--- config.mk ---
export PLATFORM = asap7
export DESIGN_NAME = mem_port_arbiter
export DESIGN_NICKNAME = d
export VERILOG_FILES = /design/src/rtl/mem_port_arbiter.sv
export SDC_FILE = /design/constraint.sdc
export NUM_CORES = 1
export LEC_CHECK = 0
export BUFFER_PORTS_ARGS = -buffer_cell BUFx2_ASAP7_75t_R
export CORE_MARGIN = 1
export CORE_UTILIZATION = 46
export CORNER = BC
export DETAILED_ROUTE_END_ITERATION = 10
export HOLD_SLACK_MARGIN = 2.0
export PLACE_DENSITY = 0.76
export SYNTH_ARGS = -nofsm -noshare
export SYNTH_HDL_FRONTEND = slang
export SYNTH_SLANG_ARGS = --single-unit
--- constraint.sdc ---
# times in ps, capacitances in fF
create_clock -name clk -period 210 [get_ports clk]
set_clock_uncertainty 15 [all_clocks]
set_input_delay 21 -clock clk [delete_from_list [all_inputs] [get_ports clk]]
set_output_delay 21 -clock clk [all_outputs]
set_load 1 [all_outputs]
--- src/rtl/mem_port_arbiter.sv ---
// ============================================================================
//  Module      : mem_port_arbiter
//  Description : Shares one external memory port between the instruction
//                fetch requester and the data requester. Data has fixed
//                priority, with a starvation guard for fetch. Responses are
//                routed back in order through an owner FIFO, and wrong-path
//                fetch responses are discarded after a pipeline flush.
//  Revision    : 1.0 - initial release
// ============================================================================
`default_nettype none

module mem_port_arbiter #(
   parameter int ADDR_WIDTH   = 32,
   parameter int DATA_WIDTH   = 32,
   parameter int MAX_OUT      = 2,
   parameter int STARVE_LIMIT = 4
) (
   input  logic                    clk,
   input  logic                    rst_n,
   input  logic                    flush_i,
   // instruction fetch requester
   input  logic                    if_req_i,
   input  logic [ADDR_WIDTH-1:0]   if_addr_i,
   output logic                    if_gnt_o,
   output logic                    if_rvalid_o,
   output logic [DATA_WIDTH-1:0]   if_rdata_o,
   // data requester
   input  logic                    dm_req_i,
   input  logic                    dm_we_i,
   input  logic [DATA_WIDTH/8-1:0] dm_be_i,
   input  logic [ADDR_WIDTH-1:0]   dm_addr_i,
   input  logic [DATA_WIDTH-1:0]   dm_wdata_i,
   output logic                    dm_gnt_o,
   output logic                    dm_rvalid_o,
   output logic [DATA_WIDTH-1:0]   dm_rdata_o,
   // downstream memory port
   output logic                    mem_req_o,
   output logic                    mem_we_o,
   output logic [DATA_WIDTH/8-1:0] mem_be_o,
   output logic [ADDR_WIDTH-1:0]   mem_addr_o,
   output logic [DATA_WIDTH-1:0]   mem_wdata_o,
   input  logic                    mem_gnt_i,
   input  logic                    mem_rvalid_i,
   input  logic [DATA_WIDTH-1:0]   mem_rdata_i,
   // status
   output logic                    err_o
);

   localparam int BE_W  = DATA_WIDTH / 8;
   localparam int PTR_W = (MAX_OUT > 1) ? $clog2(MAX_OUT) : 1;
   localparam int CNT_W = $clog2(MAX_OUT + 1);
   localparam int STV_W = $clog2(STARVE_LIMIT + 1);

   localparam logic [PTR_W-1:0] c_PTR_LAST  = PTR_W'(MAX_OUT - 1);
   localparam logic [CNT_W-1:0] c_CNT_FULL  = CNT_W'(MAX_OUT);
   localparam logic [STV_W-1:0] c_STV_LIMIT = STV_W'(STARVE_LIMIT);

   // Lock state: FREE lets priority pick the winner, LOCKED holds a
   // presented-but-ungranted request until the memory accepts it.
   typedef enum logic [0:0] {
      ST_FREE   = 1'b0,
      ST_LOCKED = 1'b1
   } lock_state_t;

   lock_state_t             r_state;
   lock_state_t             w_state_nxt;

   // Request captured when the lock engages, so the downstream request stays
   // stable even if the fetch side redirects on a flush.
   logic                    r_lock_if;
   logic                    r_lock_we;
   logic [BE_W-1:0]         r_lock_be;
   logic [ADDR_WIDTH-1:0]   r_lock_addr;
   logic [DATA_WIDTH-1:0]   r_lock_wdata;
   logic                    r_flush_pend;

   logic [STV_W-1:0]        r_starve;

   // Owner FIFO: one entry per granted, unanswered transaction.
   logic                    r_fifo_if   [MAX_OUT];
   logic                    r_fifo_disc [MAX_OUT];
   logic [PTR_W-1:0]        r_rd_ptr;
   logic [PTR_W-1:0]        r_wr_ptr;
   logic [CNT_W-1:0]        r_count;
   logic                    r_err;

   logic                    w_locked;
   logic                    w_room;
   logic                    w_req;
   logic                    w_sel_if;
   logic                    w_grant;
   logic                    w_if_quiet;
   logic                    w_push_disc;
   logic                    w_empty;
   logic                    w_pop;
   logic                    w_head_if;
   logic                    w_head_disc;
   logic [PTR_W-1:0]        w_rd_ptr_inc;
   logic [PTR_W-1:0]        w_wr_ptr_inc;

   assign w_locked = (r_state == ST_LOCKED);
   assign w_room   = (r_count < c_CNT_FULL);
   assign w_empty  = (r_count == '0);

   // Request and winner selection; forced quiet while reset is asserted.
   assign w_req    = rst_n && (w_locked || dm_req_i || if_req_i) && w_room;
   assign w_sel_if = w_locked ? r_lock_if
                              : (if_req_i && (!dm_req_i || (r_starve == c_STV_LIMIT)));
   assign w_grant  = w_req && mem_gnt_i;

   // A fetch accepted during or after a flush is wrong-path: hide its grant
   // from the fetch stage and mark its response for silent discard.
   assign w_if_quiet  = flush_i || r_flush_pend;
   assign w_push_disc = w_sel_if && w_if_quiet;

   assign mem_req_o   = w_req;
   assign mem_we_o    = w_locked ? r_lock_we    : (w_sel_if ? 1'b0           : dm_we_i);
   assign mem_be_o    = w_locked ? r_lock_be    : (w_sel_if ? {BE_W{1'b1}}   : dm_be_i);
   assign mem_addr_o  = w_locked ? r_lock_addr  : (w_sel_if ? if_addr_i      : dm_addr_i);
   assign mem_wdata_o = w_locked ? r_lock_wdata : (w_sel_if ? {DATA_WIDTH{1'b0}} : dm_wdata_i);

   assign if_gnt_o = w_grant && w_sel_if && !w_if_quiet;
   assign dm_gnt_o = w_grant && !w_sel_if;

   // Response routing from the FIFO head; a fetch response arriving in the
   // flush cycle itself is already wrong-path and is dropped too.
   assign w_pop       = rst_n && mem_rvalid_i && !w_empty;
   assign w_head_if   = r_fifo_if[r_rd_ptr];
   assign w_head_disc = r_fifo_disc[r_rd_ptr];

   assign if_rvalid_o = w_pop && w_head_if && !w_head_disc && !flush_i;
   assign dm_rvalid_o = w_pop && !w_head_if;
   assign if_rdata_o  = mem_rdata_i;
   assign dm_rdata_o  = mem_rdata_i;
   assign err_o       = r_err;

   assign w_rd_ptr_inc = (r_rd_ptr == c_PTR_LAST) ? '0 : r_rd_ptr + 1'b1;
   assign w_wr_ptr_inc = (r_wr_ptr == c_PTR_LAST) ? '0 : r_wr_ptr + 1'b1;

   // Lock state register.
   always_ff @(posedge clk or negedge rst_n) begin
      if (!rst_n) begin
         r_state <= ST_FREE;
      end else begin
         r_state <= w_state_nxt;
      end
   end

   // Lock next-state: engage on an unaccepted request, release on grant.
   always_comb begin
      w_state_nxt = r_state;
      case (r_state)
         ST_FREE:   if (w_req && !mem_gnt_i) w_state_nxt = ST_LOCKED;
         ST_LOCKED: if (w_grant)             w_state_nxt = ST_FREE;
         default:                            w_state_nxt = ST_FREE;
      endcase
   end

   // Capture the winning request when the lock engages; track flush-pending.
   always_ff @(posedge clk or negedge rst_n) begin
      if (!rst_n) begin
         r_lock_if    <= 1'b0;
         r_lock_we    <= 1'b0;
         r_lock_be    <= '0;
         r_lock_addr  <= '0;
         r_lock_wdata <= '0;
         r_flush_pend <= 1'b0;
      end else begin
         if (!w_locked && (w_state_nxt == ST_LOCKED)) begin
            r_lock_if    <= w_sel_if;
            r_lock_we    <= mem_we_o;
            r_lock_be    <= mem_be_o;
            r_lock_addr  <= mem_addr_o;
            r_lock_wdata <= mem_wdata_o;
         end
         if (w_grant) begin
            r_flush_pend <= 1'b0;
         end else if (flush_i && w_req && w_sel_if) begin
            r_flush_pend <= 1'b1;
         end
      end
   end

   // Starvation counter: counts data grants that bypass a waiting fetch.
   always_ff @(posedge clk or negedge rst_n) begin
      if (!rst_n) begin
         r_starve <= '0;
      end else if (!if_req_i || (w_grant && w_sel_if)) begin
         r_starve <= '0;
      end else if (dm_gnt_o && (r_starve != c_STV_LIMIT)) begin
         r_starve <= r_starve + 1'b1;
      end
   end

   // Owner FIFO: push on grant, pop on response, mark fetches on flush.
   always_ff @(posedge clk or negedge rst_n) begin
      if (!rst_n) begin
         for (int i = 0; i < MAX_OUT; i++) begin
            r_fifo_if[i]   <= 1'b0;
            r_fifo_disc[i] <= 1'b0;
         end
         r_rd_ptr <= '0;
         r_wr_ptr <= '0;
         r_count  <= '0;
      end else begin
         for (int i = 0; i < MAX_OUT; i++) begin
            if (flush_i && r_fifo_if[i]) r_fifo_disc[i] <= 1'b1;
         end
         if (w_grant) begin
            r_fifo_if[r_wr_ptr]   <= w_sel_if;
            r_fifo_disc[r_wr_ptr] <= w_push_disc;
            r_wr_ptr              <= w_wr_ptr_inc;
         end
         if (w_pop) r_rd_ptr <= w_rd_ptr_inc;
         case ({w_grant, w_pop})
            2'b10:   r_count <= r_count + 1'b1;
            2'b01:   r_count <= r_count - 1'b1;
            default: r_count <= r_count;
         endcase
      end
   end

   // Sticky error on a response with nothing outstanding.
   always_ff @(posedge clk or negedge rst_n) begin
      if (!rst_n) begin
         r_err <= 1'b0;
      end else if (mem_rvalid_i && w_empty) begin
         r_err <= 1'b1;
      end
   end

endmodule

`default_nettype wire

### After elaboration in Yosys (flattened, before gate mapping)

Index checks and enable logic that the tools add are counted.

* bits in registers: 84
* latch bits: 0
* RAM bits: 0
* memory bits (read-only): 0
* input port bits: 140
* output and inout port bits: 139
* word-level logic and storage cells: 106
* memories kept: 0

* $add $sub $neg: 5
* multiply operators: 0
* div/mod/pow operators: 0
* order comparisons: 4
* equal/unequal tests: 4
* shift operators: 0
* muxes and demuxes: 32
* bitwise operators: 3
* reductions and logical operators: 42

Operators with widths (count)
* $mux 32: 4
* $logic_and 1x1->1: 23
* $mux 1: 18
* $logic_not 1->1: 10
* $mux 4: 2
* $mux 3: 2
* $reduce_bool 2->1: 3
* $logic_or 1x1->1: 5
* $bwmux 2: 2
* $ge 2x2->1 const B: 2
* $not 1->2: 2
* $pmux 2 s2: 1
* $add 3x1->3 const B: 1
* $eq 3x3->1 const B: 1
* $ne 3x3->1 const B: 1
* $add 1x1->1 const B: 2
* $add 2x1->2 const B: 1
* $eq 2x1->1 const B: 1
* $eq 2x2->1 const B: 1
* $logic_not 2->1: 1
* $lt 2x1->1 const B: 1
* $lt 2x2->1 const B: 1
* $mux 2: 1
* $pmux 1 s2: 1
* 3 further kinds: 3

### Logic depth before layout (Yosys ltp)

Gate-level depths: netlist (run 1).

* depth after elaboration: 9
* depth in mapped cells: 7
* mapped depth without buffers: 4

### Worst setup path after synthesis (run 1)

OpenSTA, ideal clock, no wires.

* kind: reg-to-output
* start: register r_starve[1]
* end: output mem_addr_o[10]
* arrival: 167.2 ps
* data required time: 174.0 ps
* setup slack: 6.8 ps
* stages on the path, launching flop included: 7
* path through: DFFASRHQNx1 -> INVx1 -> OA31x2 -> BUFx3 -> BUFx3 -> OA21x2 -> OR2x2

* word-level cells in the longest chain between the ends: 6

Ends and longest elaborated chain
* start, declared: RTL line 77 `logic [STV_W-1:0] r_starve;`
* start signal, assigned: RTL line 191 `r_starve <= r_starve + 1'b1;`
* $eq 3x3->1: RTL line 108 `: (if_req_i && (!dm_req_i || (r_starve == c_STV_LIMIT)));`
* $logic_or 1x1->1: RTL line 108
* $logic_and 1x1->1: RTL line 108
* $mux 1: RTL line 107 `assign w_sel_if = w_locked ? r_lock_if`
* $mux 32 (2 in a row): RTL line 119 `assign mem_addr_o = w_locked ? r_lock_addr : (w_sel_if ? if_addr_i : dm_addr_i);`
* end, declared: RTL line 40 `output logic [ADDR_WIDTH-1:0] mem_addr_o,`

No other way between the ends.

### Worst setup path in the final report (run 1)

* start: register r_state
* end: output mem_addr_o[23]

* word-level cells in the longest chain between the ends: 3

Ends and longest elaborated chain
* start, declared: RTL line 65 `lock_state_t r_state;`
* start signal, assigned: RTL line 145 `r_state <= w_state_nxt;`
* $mux 1: RTL line 107
* $mux 32: RTL line 119
* $mux 32 (*): RTL line 119

Mark *: on every way between the ends. The rest lies on a longest branch, timed or not.

==> flow_summary.yaml, run 1 <==
clock_tree:
  root_buffer: "BUFx4"
  clk_path_buf_depth: 2
  clkTransAtPathRegs_ps: 22
  tritoncts: "done"
  clock_latency_ps: 49
  clkSinkCount: 84
  h-tree-depth: 3
  cts_inserted_buffers: 9
outcome:
  violations: "setup timing"
  status: "complete, but fails checks"
synth:
  avgSynthCellArea_sq_um: 0.133
  synth-seq-cells: 84
  syn-instance-count: 659
  netlist.area_leader.share: 0.362
  syn-cell-area_sq_um: 87.9
  yosysSeqAreaShare: 0.362
  netlist-cell-type-count: 34
  synth_ff_type: "DFFASRHQNx1"
  synthArstFlopShare: 1.00
  yosys_warnings: 1
  yosys.area.top_type: "DFFASRHQNx1"
  ys_top_cells_by_area: "DFFASRHQNx1, AO21x1, BUFx2"
timing:
  final_max_slew_viol_count: 0
  relSlewSlack: 0.611
  setup_viol: 128
  period_needed_ps: 256
  worstMarginPinSlew_ps: 124
  post-route-period-util: 1.22
  hold_violations: 0
  fmax_mhz: 3900
  holdWs_ps: 3.79
  worst_slack_ps: -46.1
  rsz0062_at_grt: "true"
critical_path:
  start_kind: "flip-flop"
  r2r_start: "r_state$_DFF_PN0_"
  rr_endpoint: "r_lock_wdata[15]$_DFFE_PN0P_"
  cpPeakStageDelay_ps: 53
  critPathCaptureType: "output pin"
  crit_family: "flip-flops"
  crit_fanout: 19
  critPathSlowestCell: "DFFASRHQNx1"
  crit_type: "reg -> out"
  worst_ep_required_time_ps: 174
  r2r_slack_ps: -11
  crit_chain: "AND2x2 > OA31x2 > BUFx6f > OA21x2 > OR2x2 > BUFx3"
  crit_arrival_ps: 220
  r2r_cells: 7
  path_buf_inv: 2
floorplan:
  ios: 279
  die_h_um: 15.8
  fp.dieArea_sq_um: 250
  rows: 50
  coreArea_sq_um: 186
  dieWidth_um: 15.8
  start_util: 0.473
detailed_routing:
  dr.pass1.iters: 4
  wl_m4_um: 333
  vias: 8067
  totalWireLength_mm: 2.37
  dr_wl_m3_mm: 1.17
  post_drt_wl_per_cell_um: 2.04
  drc: 0
  top_layer: "M6"
  drt-vias-per-instance: 6.95
  ant_nets: 0
  drt_iter0_drc: 215
  wl_m2_um: 734
final_layout:
  multi_input_area_sq_um: 45.1
  nets: 1195
  regArea_sq_um: 31.8
  fillers: 920
  areaGrowthSynthToFinish_pct: 39.6
  drive_gt1_frac: 0.569
  antenna-diode-count: 0
worst_hold_path:
  hold_depth: 5
  hold_path_end: "r_lock_wdata[5]$_DFFE_PN0P_"
  hp-class: "in -> reg"
  hold_start: "dm_wdata_i[5]"
global_routing:
  grt_pass1_wl_mm: 3.61
  grt_use_total: 0.111
  grt-ovfl-total: 0
  first_global_vias: 7636
  grt_max_degree: 56
pwr:
  clock_power_share: 0.077
  internal_power_uw: 3060
  p_per_area_mw_per_mm2: 39400
  p_leak_uw: 0.0646
  combPwrFrac: 0.671
  switchingPower_uw: 1780
  peakVddDrop_mv: 9.74
  p_total_uw: 4840
  switching_share: 0.367
  p_seq_frac: 0.252
placed_design:
  gp_congestion: 0.574
  dp_hpwl_mm: 1.53
  port_buffers: 182
run:
  max-cap-violations: 0
## flip-flops by register name, indices dropped and copies added, names as in the netlist, 2 cells and up
signal        cells
r_count           2
r_lock_addr      32
r_lock_wdata     32
r_fifo_disc       2
r_lock_be         4
r_fifo_if         2
r_starve          3
## logic make-up after synthesis
logic type      share of synthesized area
compound gates                      0.398
buf+inv                             0.128
simple gates                        0.104
flops                               0.362
xor+xnor                          0.00729
other cells                      0.000497
## worst min-delay path, stage by stage
cell and delay [ps]:
BUFx2 10, BUFx2 12, AO21x1 13, OA21x2 12
AO21x1 14
## routing by layer
metal | GRT usage | vias to the layer above
M1 | - | 2961
M4 | 0.0266 | 170
M2 | 0.237 | 4246
M7 | 0 | -
M6 | 0.00486 | 0
M5 | 0.0380 | 51
M3 | 0.234 | 639
## Yosys cell counts (7+ instances only)
cell         number
AOI21x1          33
OA21x2           74
INVx1            48
OR2x2            35
AND2x2            8
OA31x2           35
AO32x1           35
NAND2x1           7
NOR2x1           38
BUFx2           105
BUFx3            11
DFFASRHQNx1      84
AO21x1          104
## power groups by stage
stage / registers [uW] / logic [uW] / clock network (uW)
finish: 1220 / 3250 / 375
global route: 1230 / 3370 / 393
CTS: 1220 / 3180 / 377
detailed placement: 1230 / 2960 / 0
global placement: 1230 / 2940 / 0
floorplan: 1220 / 2120 / 0
## stage by stage
step | util | TNS (ps) | worst slack [ps] | std cells | area (sq um)
floorplan | - | 0 | 6.81 | 742 | 91.6
global placement | 0.579 | 0 | 4.34 | 996 | 108
detailed placement | 0.579 | 0 | 2.77 | 996 | 108
CTS | 0.651 | -2814 | -43.7 | 1150 | 121
global route | 0.661 | -3679 | -51.9 | 1160 | 123
finish | 0.661 | -3324 | -46.1 | 1160 | 123
## cell type report
cell class	count	share of cell area
clock buffers	11	0.00950
clock inverters	5	0.00356
inverters	49	0.0178
multi-input cells	405	0.367
flip-flops and latches	84	0.259
well taps	100	0.0237
tie cells	84	0.0299
repair buffers	422	0.289
## cells in the final DEF (no fill, tap or decap), types with 3 or more instances in the layout
master       Yosys  routed
BUFx2          105     272
BUFx3           11     115
AO21x1         104     104
DFFASRHQNx1     84      84
TIEHIx1          1      84
OA21x2          74      74
INVx1           48      48
NOR2x1          38      37
OA31x2          35      35
AO32x1          35      35
OR2x2           35      35
AOI21x1         33      33
BUFx6f           1      29
BUFx4            0       9
AND2x2           8       6
NAND2x1          7       6
AO221x1          5       5
OAI21x1          4       4
XNOR2x2          4       4
BUFx12f          0       4
AND3x1           4       3
BUFx4f           3       3
## how the worst max path moves through the flow
stage	start	to	slack, ps	cells after the start
after CTS	r_state$_DFF_PN0_	if_gnt_o	-44	6
after floorplan	r_starve[1]$_DFFE_PN0P_	mem_addr_o[10]	7	6
after global routing	r_state$_DFF_PN0_	mem_addr_o[5]	-52	6
final	r_state$_DFF_PN0_	mem_addr_o[23]	-46	6
after detailed placement	r_state$_DFF_PN0_	mem_wdata_o[16]	3	6
after global placement	r_state$_DFF_PN0_	mem_wdata_o[20]	4	6
## timing repair
item	CTS	global route
hold buffers	125	2
setup endpoints to repair	73	133
cloned	3	7
setup buffers	10	1
pin swaps	18	14
hold endpoints to repair	107	2
resized for setup	64	28
Power figures use the tool's default switching activity.
==> run 2, diff against run 1 <==
--- a/config.mk
+++ b/config.mk
@@ -5,13 +5,14 @@
 export SDC_FILE = /design/constraint.sdc
 export NUM_CORES = 1
 export LEC_CHECK = 0
-export BUFFER_PORTS_ARGS = -buffer_cell BUFx2_ASAP7_75t_R
+export BUFFER_PORTS_ARGS = -buffer_cell BUFx4_ASAP7_75t_R
 export CORE_MARGIN = 1
 export CORE_UTILIZATION = 46
 export CORNER = BC
 export DETAILED_ROUTE_END_ITERATION = 10
 export HOLD_SLACK_MARGIN = 2.0
 export PLACE_DENSITY = 0.76
+export RECOVER_POWER = 50
 export SYNTH_ARGS = -nofsm -noshare
 export SYNTH_HDL_FRONTEND = slang
 export SYNTH_SLANG_ARGS = --single-unit
==> run 2 against run 1 <==
Compared with the run above:
- the run still ends with setup timing unresolved
- cell count rose by 3.1%
- core utilization up 7.8 points
- highest routed layer unchanged
- via count rose by 2.7%
- largest cell class is now non-clock buffers
- non-clock buffer count rose by 36
- combinational power increased by 27%
- wire length grew 9.9%
- critical path depth stayed put
- register-to-register slack improved by 3 ps
- sequential power hardly changed
- sequential cell count unchanged
- critical path type unchanged
==> flow_summary.yaml, run 2 (same netlist as run 1, synthesis figures left out) <==
final_layout:
  areaGrowthSynthToFinish_pct: 56.1
  final_area_sq_um: 137
  drive_gt1_frac: 0.583
  post_layout_nonfiller_instances: 1196
  nets: 1231
  most-common-layout-cells: "BUFx4, BUFx3, BUFx6f, AO21x1, BUFx2"
  antenna-diode-count: 0
  reg_top3: "r_lock_addr x32, r_lock_wdata x32, r_lock_be x4"
  mostFrequentLayoutCell: "BUFx4"
detailed_routing:
  drc: 0
  ant_nets: 0
  post_drt_wl_per_cell_um: 2.18
  dr.pass1.iters: 4
  wl_m2_um: 819
  vias: 8281
  totalWireLength_mm: 2.60
  dr_wl_m3_mm: 1.30
  drt_iter0_drc: 158
  wl_m4_um: 332
  drt-vias-per-instance: 6.92
critical_path:
  crit_arrival_ps: 223
  r2r_cells: 8
  r2r_slack_ps: -8
  worst_ep_required_time_ps: 174
  cpPeakStageDelay_ps: 48
  path_buf_inv: 4
  critPathCaptureType: "output pin"
  crit_chain: "BUFx3 > INVx4 > BUFx12f > AO32x1 > OR2x2 > BUFx6f"
  rr_endpoint: "r_lock_wdata[3]$_DFFE_PN0P_"
  crit_fanout: 34
  crit_family: "buffers and inverters"
  critPathSlowestCell: "DFFASRHQNx1"
  start_kind: "flip-flop"
  crit_type: "reg -> out"
  r2r_start: "r_state$_DFF_PN0_"
timing:
  final.setup.tns_ps: -3196
  post-route-period-util: 1.24
  fmax_mhz: 3850
  worst_slack_ps: -49.5
  hold_violations: 0
  final_max_slew_viol_count: 0
  rsz0062_at_grt: "true"
  worstMarginPinSlew_ps: 234
  setup_viol: 135
  period_needed_ps: 259
  relSlewSlack: 0.269
placed_design:
  dp_hpwl_mm: 1.60
  dpl.cell_count: 1015
  post-place-ws_ps: 3.38
  port_buffers: 182
  placed_area_sq_um: 115
  gp_congestion: 0.571
global_routing:
  grt_pass1_wl_mm: 3.77
  grt_use_total: 0.117
  first_global_vias: 7566
  grt-ovfl-total: 0
  grt_max_degree: 72
clock_tree:
  root_buffer: "BUFx4"
  tritoncts: "done"
  h-tree-depth: 3
  cts_inserted_buffers: 9
  clkTransAtPathRegs_ps: 21
  clkSinkCount: 84
  clock_latency_ps: 49
  clk_path_buf_depth: 2
pwr:
  peakVddDrop_mv: 9.83
  p_per_area_mw_per_mm2: 42300
  p_leak_uw: 0.0819
floorplan:
  fp.dieArea_sq_um: 250
  die_h_um: 15.8
  ios: 279
  rows: 50
  coreArea_sq_um: 186
  start_util: 0.473
  dieWidth_um: 15.8
run:
  max-cap-violations: 0
outcome:
  status: "complete, but fails checks"
  violations: "setup timing"
worst_hold_path:
  hold_start: "if_addr_i[20]"
  hold_path_end: "r_lock_addr[20]$_DFFE_PN0P_"
  hp-class: "in -> reg"
  hold_depth: 4
run 2: cell types whose count changed in the layout (fill, tap and decap cells not counted), moves of 2 or more:
cell,delta
BUFx4,+112
BUFx12f,+12
BUFx3,+4
INVx3,-2
BUFx4f,+5
BUFx12,+4
BUFx2,-174
BUFx6f,+76
run 2: area by class of cell:
class                   count  area, sq um
well taps                 100         2.92
fillers                   780         48.6
repair buffers            458         49.4
inverters                  49         2.19
tie cells                  84         3.67
flip-flops and latches     84         31.8
multi-input cells         405         45.1
clock inverters             3        0.277
clock buffers              13         1.85
run 2: worst reg2reg max path, stage delays in order, from the launching register on:
cell,delay [ps]
DFFASRHQNx1,48
BUFx3,22
INVx4,10
OA31x2,24
BUFx6f,18
BUFx6f,14
AND2x4,20
BUFx3,19
AO21x1,15
run 2: through the flow:
stage          utilization  power (uW)  hold WS [ps]
2_1_floorplan            -        3340         -10.9
5_1_grt              0.739        5970          1.97
3_3_place_gp         0.617        4480          15.9
6_report             0.739        5800          3.61
3_5_place_dp         0.617        4510          15.7
4_1_cts              0.702        5520          2.00
run 2: where the power goes:
part           internal, uW  switching (uW)  total [uW]
clock network           240             224         464
logic                  2580            1530        4120
registers              1020             202        1220
total                  3840            1960        5800
run 2: worst max-delay path by stage:
| stage | endpoint | depth (start not counted) | start |
|---|---|---|---|
| detailed placement | r_lock_addr[25]$_DFFE_PN0P_ | 6 | r_state$_DFF_PN0_ |
| global route | mem_addr_o[25] | 6 | r_state$_DFF_PN0_ |
| finish | mem_addr_o[25] | 6 | r_state$_DFF_PN0_ |
| global placement | mem_addr_o[10] | 6 | r_starve[2]$_DFFE_PN0P_ |
| CTS | mem_addr_o[17] | 6 | r_state$_DFF_PN0_ |
| floorplan | mem_addr_o[10] | 6 | r_starve[1]$_DFFE_PN0P_ |
run 2: metal layers:
layer	vias up	track usage	part of all wire
M1	3033	-	-
M2	4354	0.249	0.31
M3	676	0.240	0.50
M4	171	0.0339	0.13
M5	47	0.0463	0.056
M6	0	0.00486	0.0023
M7	-	0	0
run 2: what timing repair did:
item | 4_1_cts | 5_1_grt
cloned | 12 | 13
setup buffers | 17 | 32
hold endpoints to repair | 85 | 12
endpoints found under the setup margin | 73 | 137
hold buffers | 84 | 12
gates resized for setup | 183 | 64
pin swaps | 36 | 46
==> run 3, diff against run 2 <==
--- a/config.mk
+++ b/config.mk
@@ -13,6 +13,7 @@
 export HOLD_SLACK_MARGIN = 2.0
 export PLACE_DENSITY = 0.76
 export RECOVER_POWER = 50
+export SKIP_LAST_GASP = 1
 export SYNTH_ARGS = -nofsm -noshare
 export SYNTH_HDL_FRONTEND = slang
 export SYNTH_SLANG_ARGS = --single-unit
==> run 3 against run 2 <==
Compared with the run above:
- the run still ends with setup timing unresolved
- register-to-register slack hardly changed
- highest routed layer unchanged
- largest power group unchanged
- combinational power shrank 5.8%
- non-clock buffer count decreased by 1
- die area unchanged
- sequential power is essentially flat
- core utilization is 1.6 points lower
==> flow_summary.yaml, run 3 (same netlist as run 1, synthesis figures left out) <==
outcome:
  status: "complete, but fails checks"
  violations: "setup timing"
clock_tree:
  clock_latency_ps: 49
  clkSinkCount: 84
  root_buffer: "BUFx4"
  cts_inserted_buffers: 9
  h-tree-depth: 3
  tritoncts: "done"
  clkTransAtPathRegs_ps: 20
  clk_path_buf_depth: 2
timing:
  worstMarginPinSlew_ps: 228
  setup_viol: 142
  rsz0062_at_grt: "true"
  final_max_slew_viol_count: 0
  fmax_mhz: 3860
  holdWs_ps: 3.72
  worst_slack_ps: -49.1
  post-route-period-util: 1.23
  period_needed_ps: 259
  relSlewSlack: 0.286
  hold_violations: 0
global_routing:
  gr-usage-m3: 0.229
  use_m4: 0.0331
  top_usage_layer: "M2"
  grt_max_degree: 72
  grt_use_total: 0.115
  use_m2: 0.248
  grt_pass1_wl_mm: 3.70
  first_global_vias: 7480
  grt-ovfl-total: 0
floorplan:
  start_util: 0.473
  ios: 279
  dieWidth_um: 15.8
  die_h_um: 15.8
  fp.dieArea_sq_um: 250
  coreArea_sq_um: 186
  rows: 50
pwr:
  peakVddDrop_mv: 9.41
  p_per_area_mw_per_mm2: 41500
  p_leak_uw: 0.0778
  p_total_uw: 5570
placed_design:
  gp_congestion: 0.571
  dp_hpwl_mm: 1.60
  port_buffers: 182
  dpl.cell_count: 1015
  post-place-ws_ps: 3.38
  placed_area_sq_um: 115
critical_path:
  path_buf_inv: 2
  crit_fanout: 14
  crit_arrival_ps: 223
  crit_type: "reg -> out"
  crit_family: "flip-flops"
  crit_chain: "AND2x2 > OA31x2 > BUFx6f > OA21x2 > OR2x2 > BUFx4"
  worst_ep_required_time_ps: 174
  critPathSlowestCell: "DFFASRHQNx1"
  start_kind: "flip-flop"
  cpPeakStageDelay_ps: 48
  critPathCaptureType: "output pin"
detailed_routing:
  dr.pass1.iters: 3
  ant_nets: 0
  post_drt_wl_per_cell_um: 2.11
  dr_wl_m3_mm: 1.26
  drt_iter0_drc: 184
  vias: 8262
  totalWireLength_mm: 2.52
  wl_m4_um: 334
  wl_m2_um: 779
  drc: 0
  drt-vias-per-instance: 6.91
final_layout:
  fillers: 834
  nets: 1230
  post_layout_nonfiller_instances: 1195
  most-common-layout-cells: "BUFx4, BUFx3, AO21x1, BUFx2"
  final_area_sq_um: 134
  reg_top3: "r_lock_addr x32, r_lock_wdata x32, r_lock_be x4"
  drive_gt1_frac: 0.583
  antenna-diode-count: 0
  mostFrequentLayoutCell: "BUFx4"
  areaGrowthSynthToFinish_pct: 52.8
worst_hold_path:
  hp-class: "in -> reg"
run:
  max-cap-violations: 0
[run 3: cell count changes in the layout (fill, tap and decap cells not counted), sizes merged]
cell | previous run | this run
BUF | 471 | 470
[run 3: repair_timing]
action / CTS / global route
resized for setup: 65 / 84
cloned: 12 / 7
setup endpoints to repair: 73 / 142
pin swaps: 18 / 19
hold buffers: 84 / 15
setup buffers: 17 / 32
hold endpoints to repair: 85 / 15
[run 3: worst reg2reg max path: stages, from the launching register on]
cell,delay [ps]
DFFASRHQNx1,48
BUFx3,17
AND2x2,14
OA31x2,23
BUFx6f,17
NAND2x2,16
BUFx3,18
BUFx6f,15
OA31x2,21
[run 3: cell type report]
| type | instances | area, sq um | area share |
|---|---|---|---|
| timing repair buffer | 457 | 46.5 | 0.346 |
| clock buffer | 13 | 1.85 | 0.0138 |
| tie | 84 | 3.67 | 0.0273 |
| clock inverter | 3 | 0.277 | 0.00206 |
| tap | 100 | 2.92 | 0.0217 |
| sequential | 84 | 31.8 | 0.237 |
| multi-input combinational | 405 | 45.1 | 0.335 |
| inverter | 49 | 2.19 | 0.0163 |
[run 3: path summary, 6_finish.rpt]
kind / from / endpoint / slack, ps / depth (start not counted)
min: if_addr_i[3] / r_lock_addr[3]$_DFFE_PN0P_ / 4 / 4
max in group asynchronous: rst_n / r_lock_addr[23]$_DFFE_PN0P_ / 97 / 3
max reg2reg: r_count[1]$_DFFE_PN0P_ / r_lock_addr[27]$_DFFE_PN0P_ / -7 / 8
max: r_state$_DFF_PN0_ / mem_addr_o[31] / -49 / 6
min in group asynchronous: rst_n / r_lock_addr[8]$_DFFE_PN0P_ / 11 / 5
min reg2reg: err_o$_DFFE_PN0P_ / err_o$_DFFE_PN0P_ / 22 / 1
[run 3: report_power, final]
group	internal (uW)	total [uW]	switching, uW	leakage (uW)
registers	1020	1220	202	0.00986
clock network	240	465	225	0.00181
logic	2420	3880	1460	0.0661
[run 3: metrics by stage]
step,setup TNS [ps],util
after detailed placement,0,0.617
after global placement,0,0.617
after global routing,-4270,0.723
after floorplan,0,-
final,-3408,0.723
after CTS,-3309,0.687
[run 3: routing by layer]
metal | up-vias | share of wire
M7 | - | 0
M6 | 0 | 0.0024
M5 | 47 | 0.058
M4 | 164 | 0.13
M3 | 668 | 0.50
M2 | 4352 | 0.31
M1 | 3031 | -
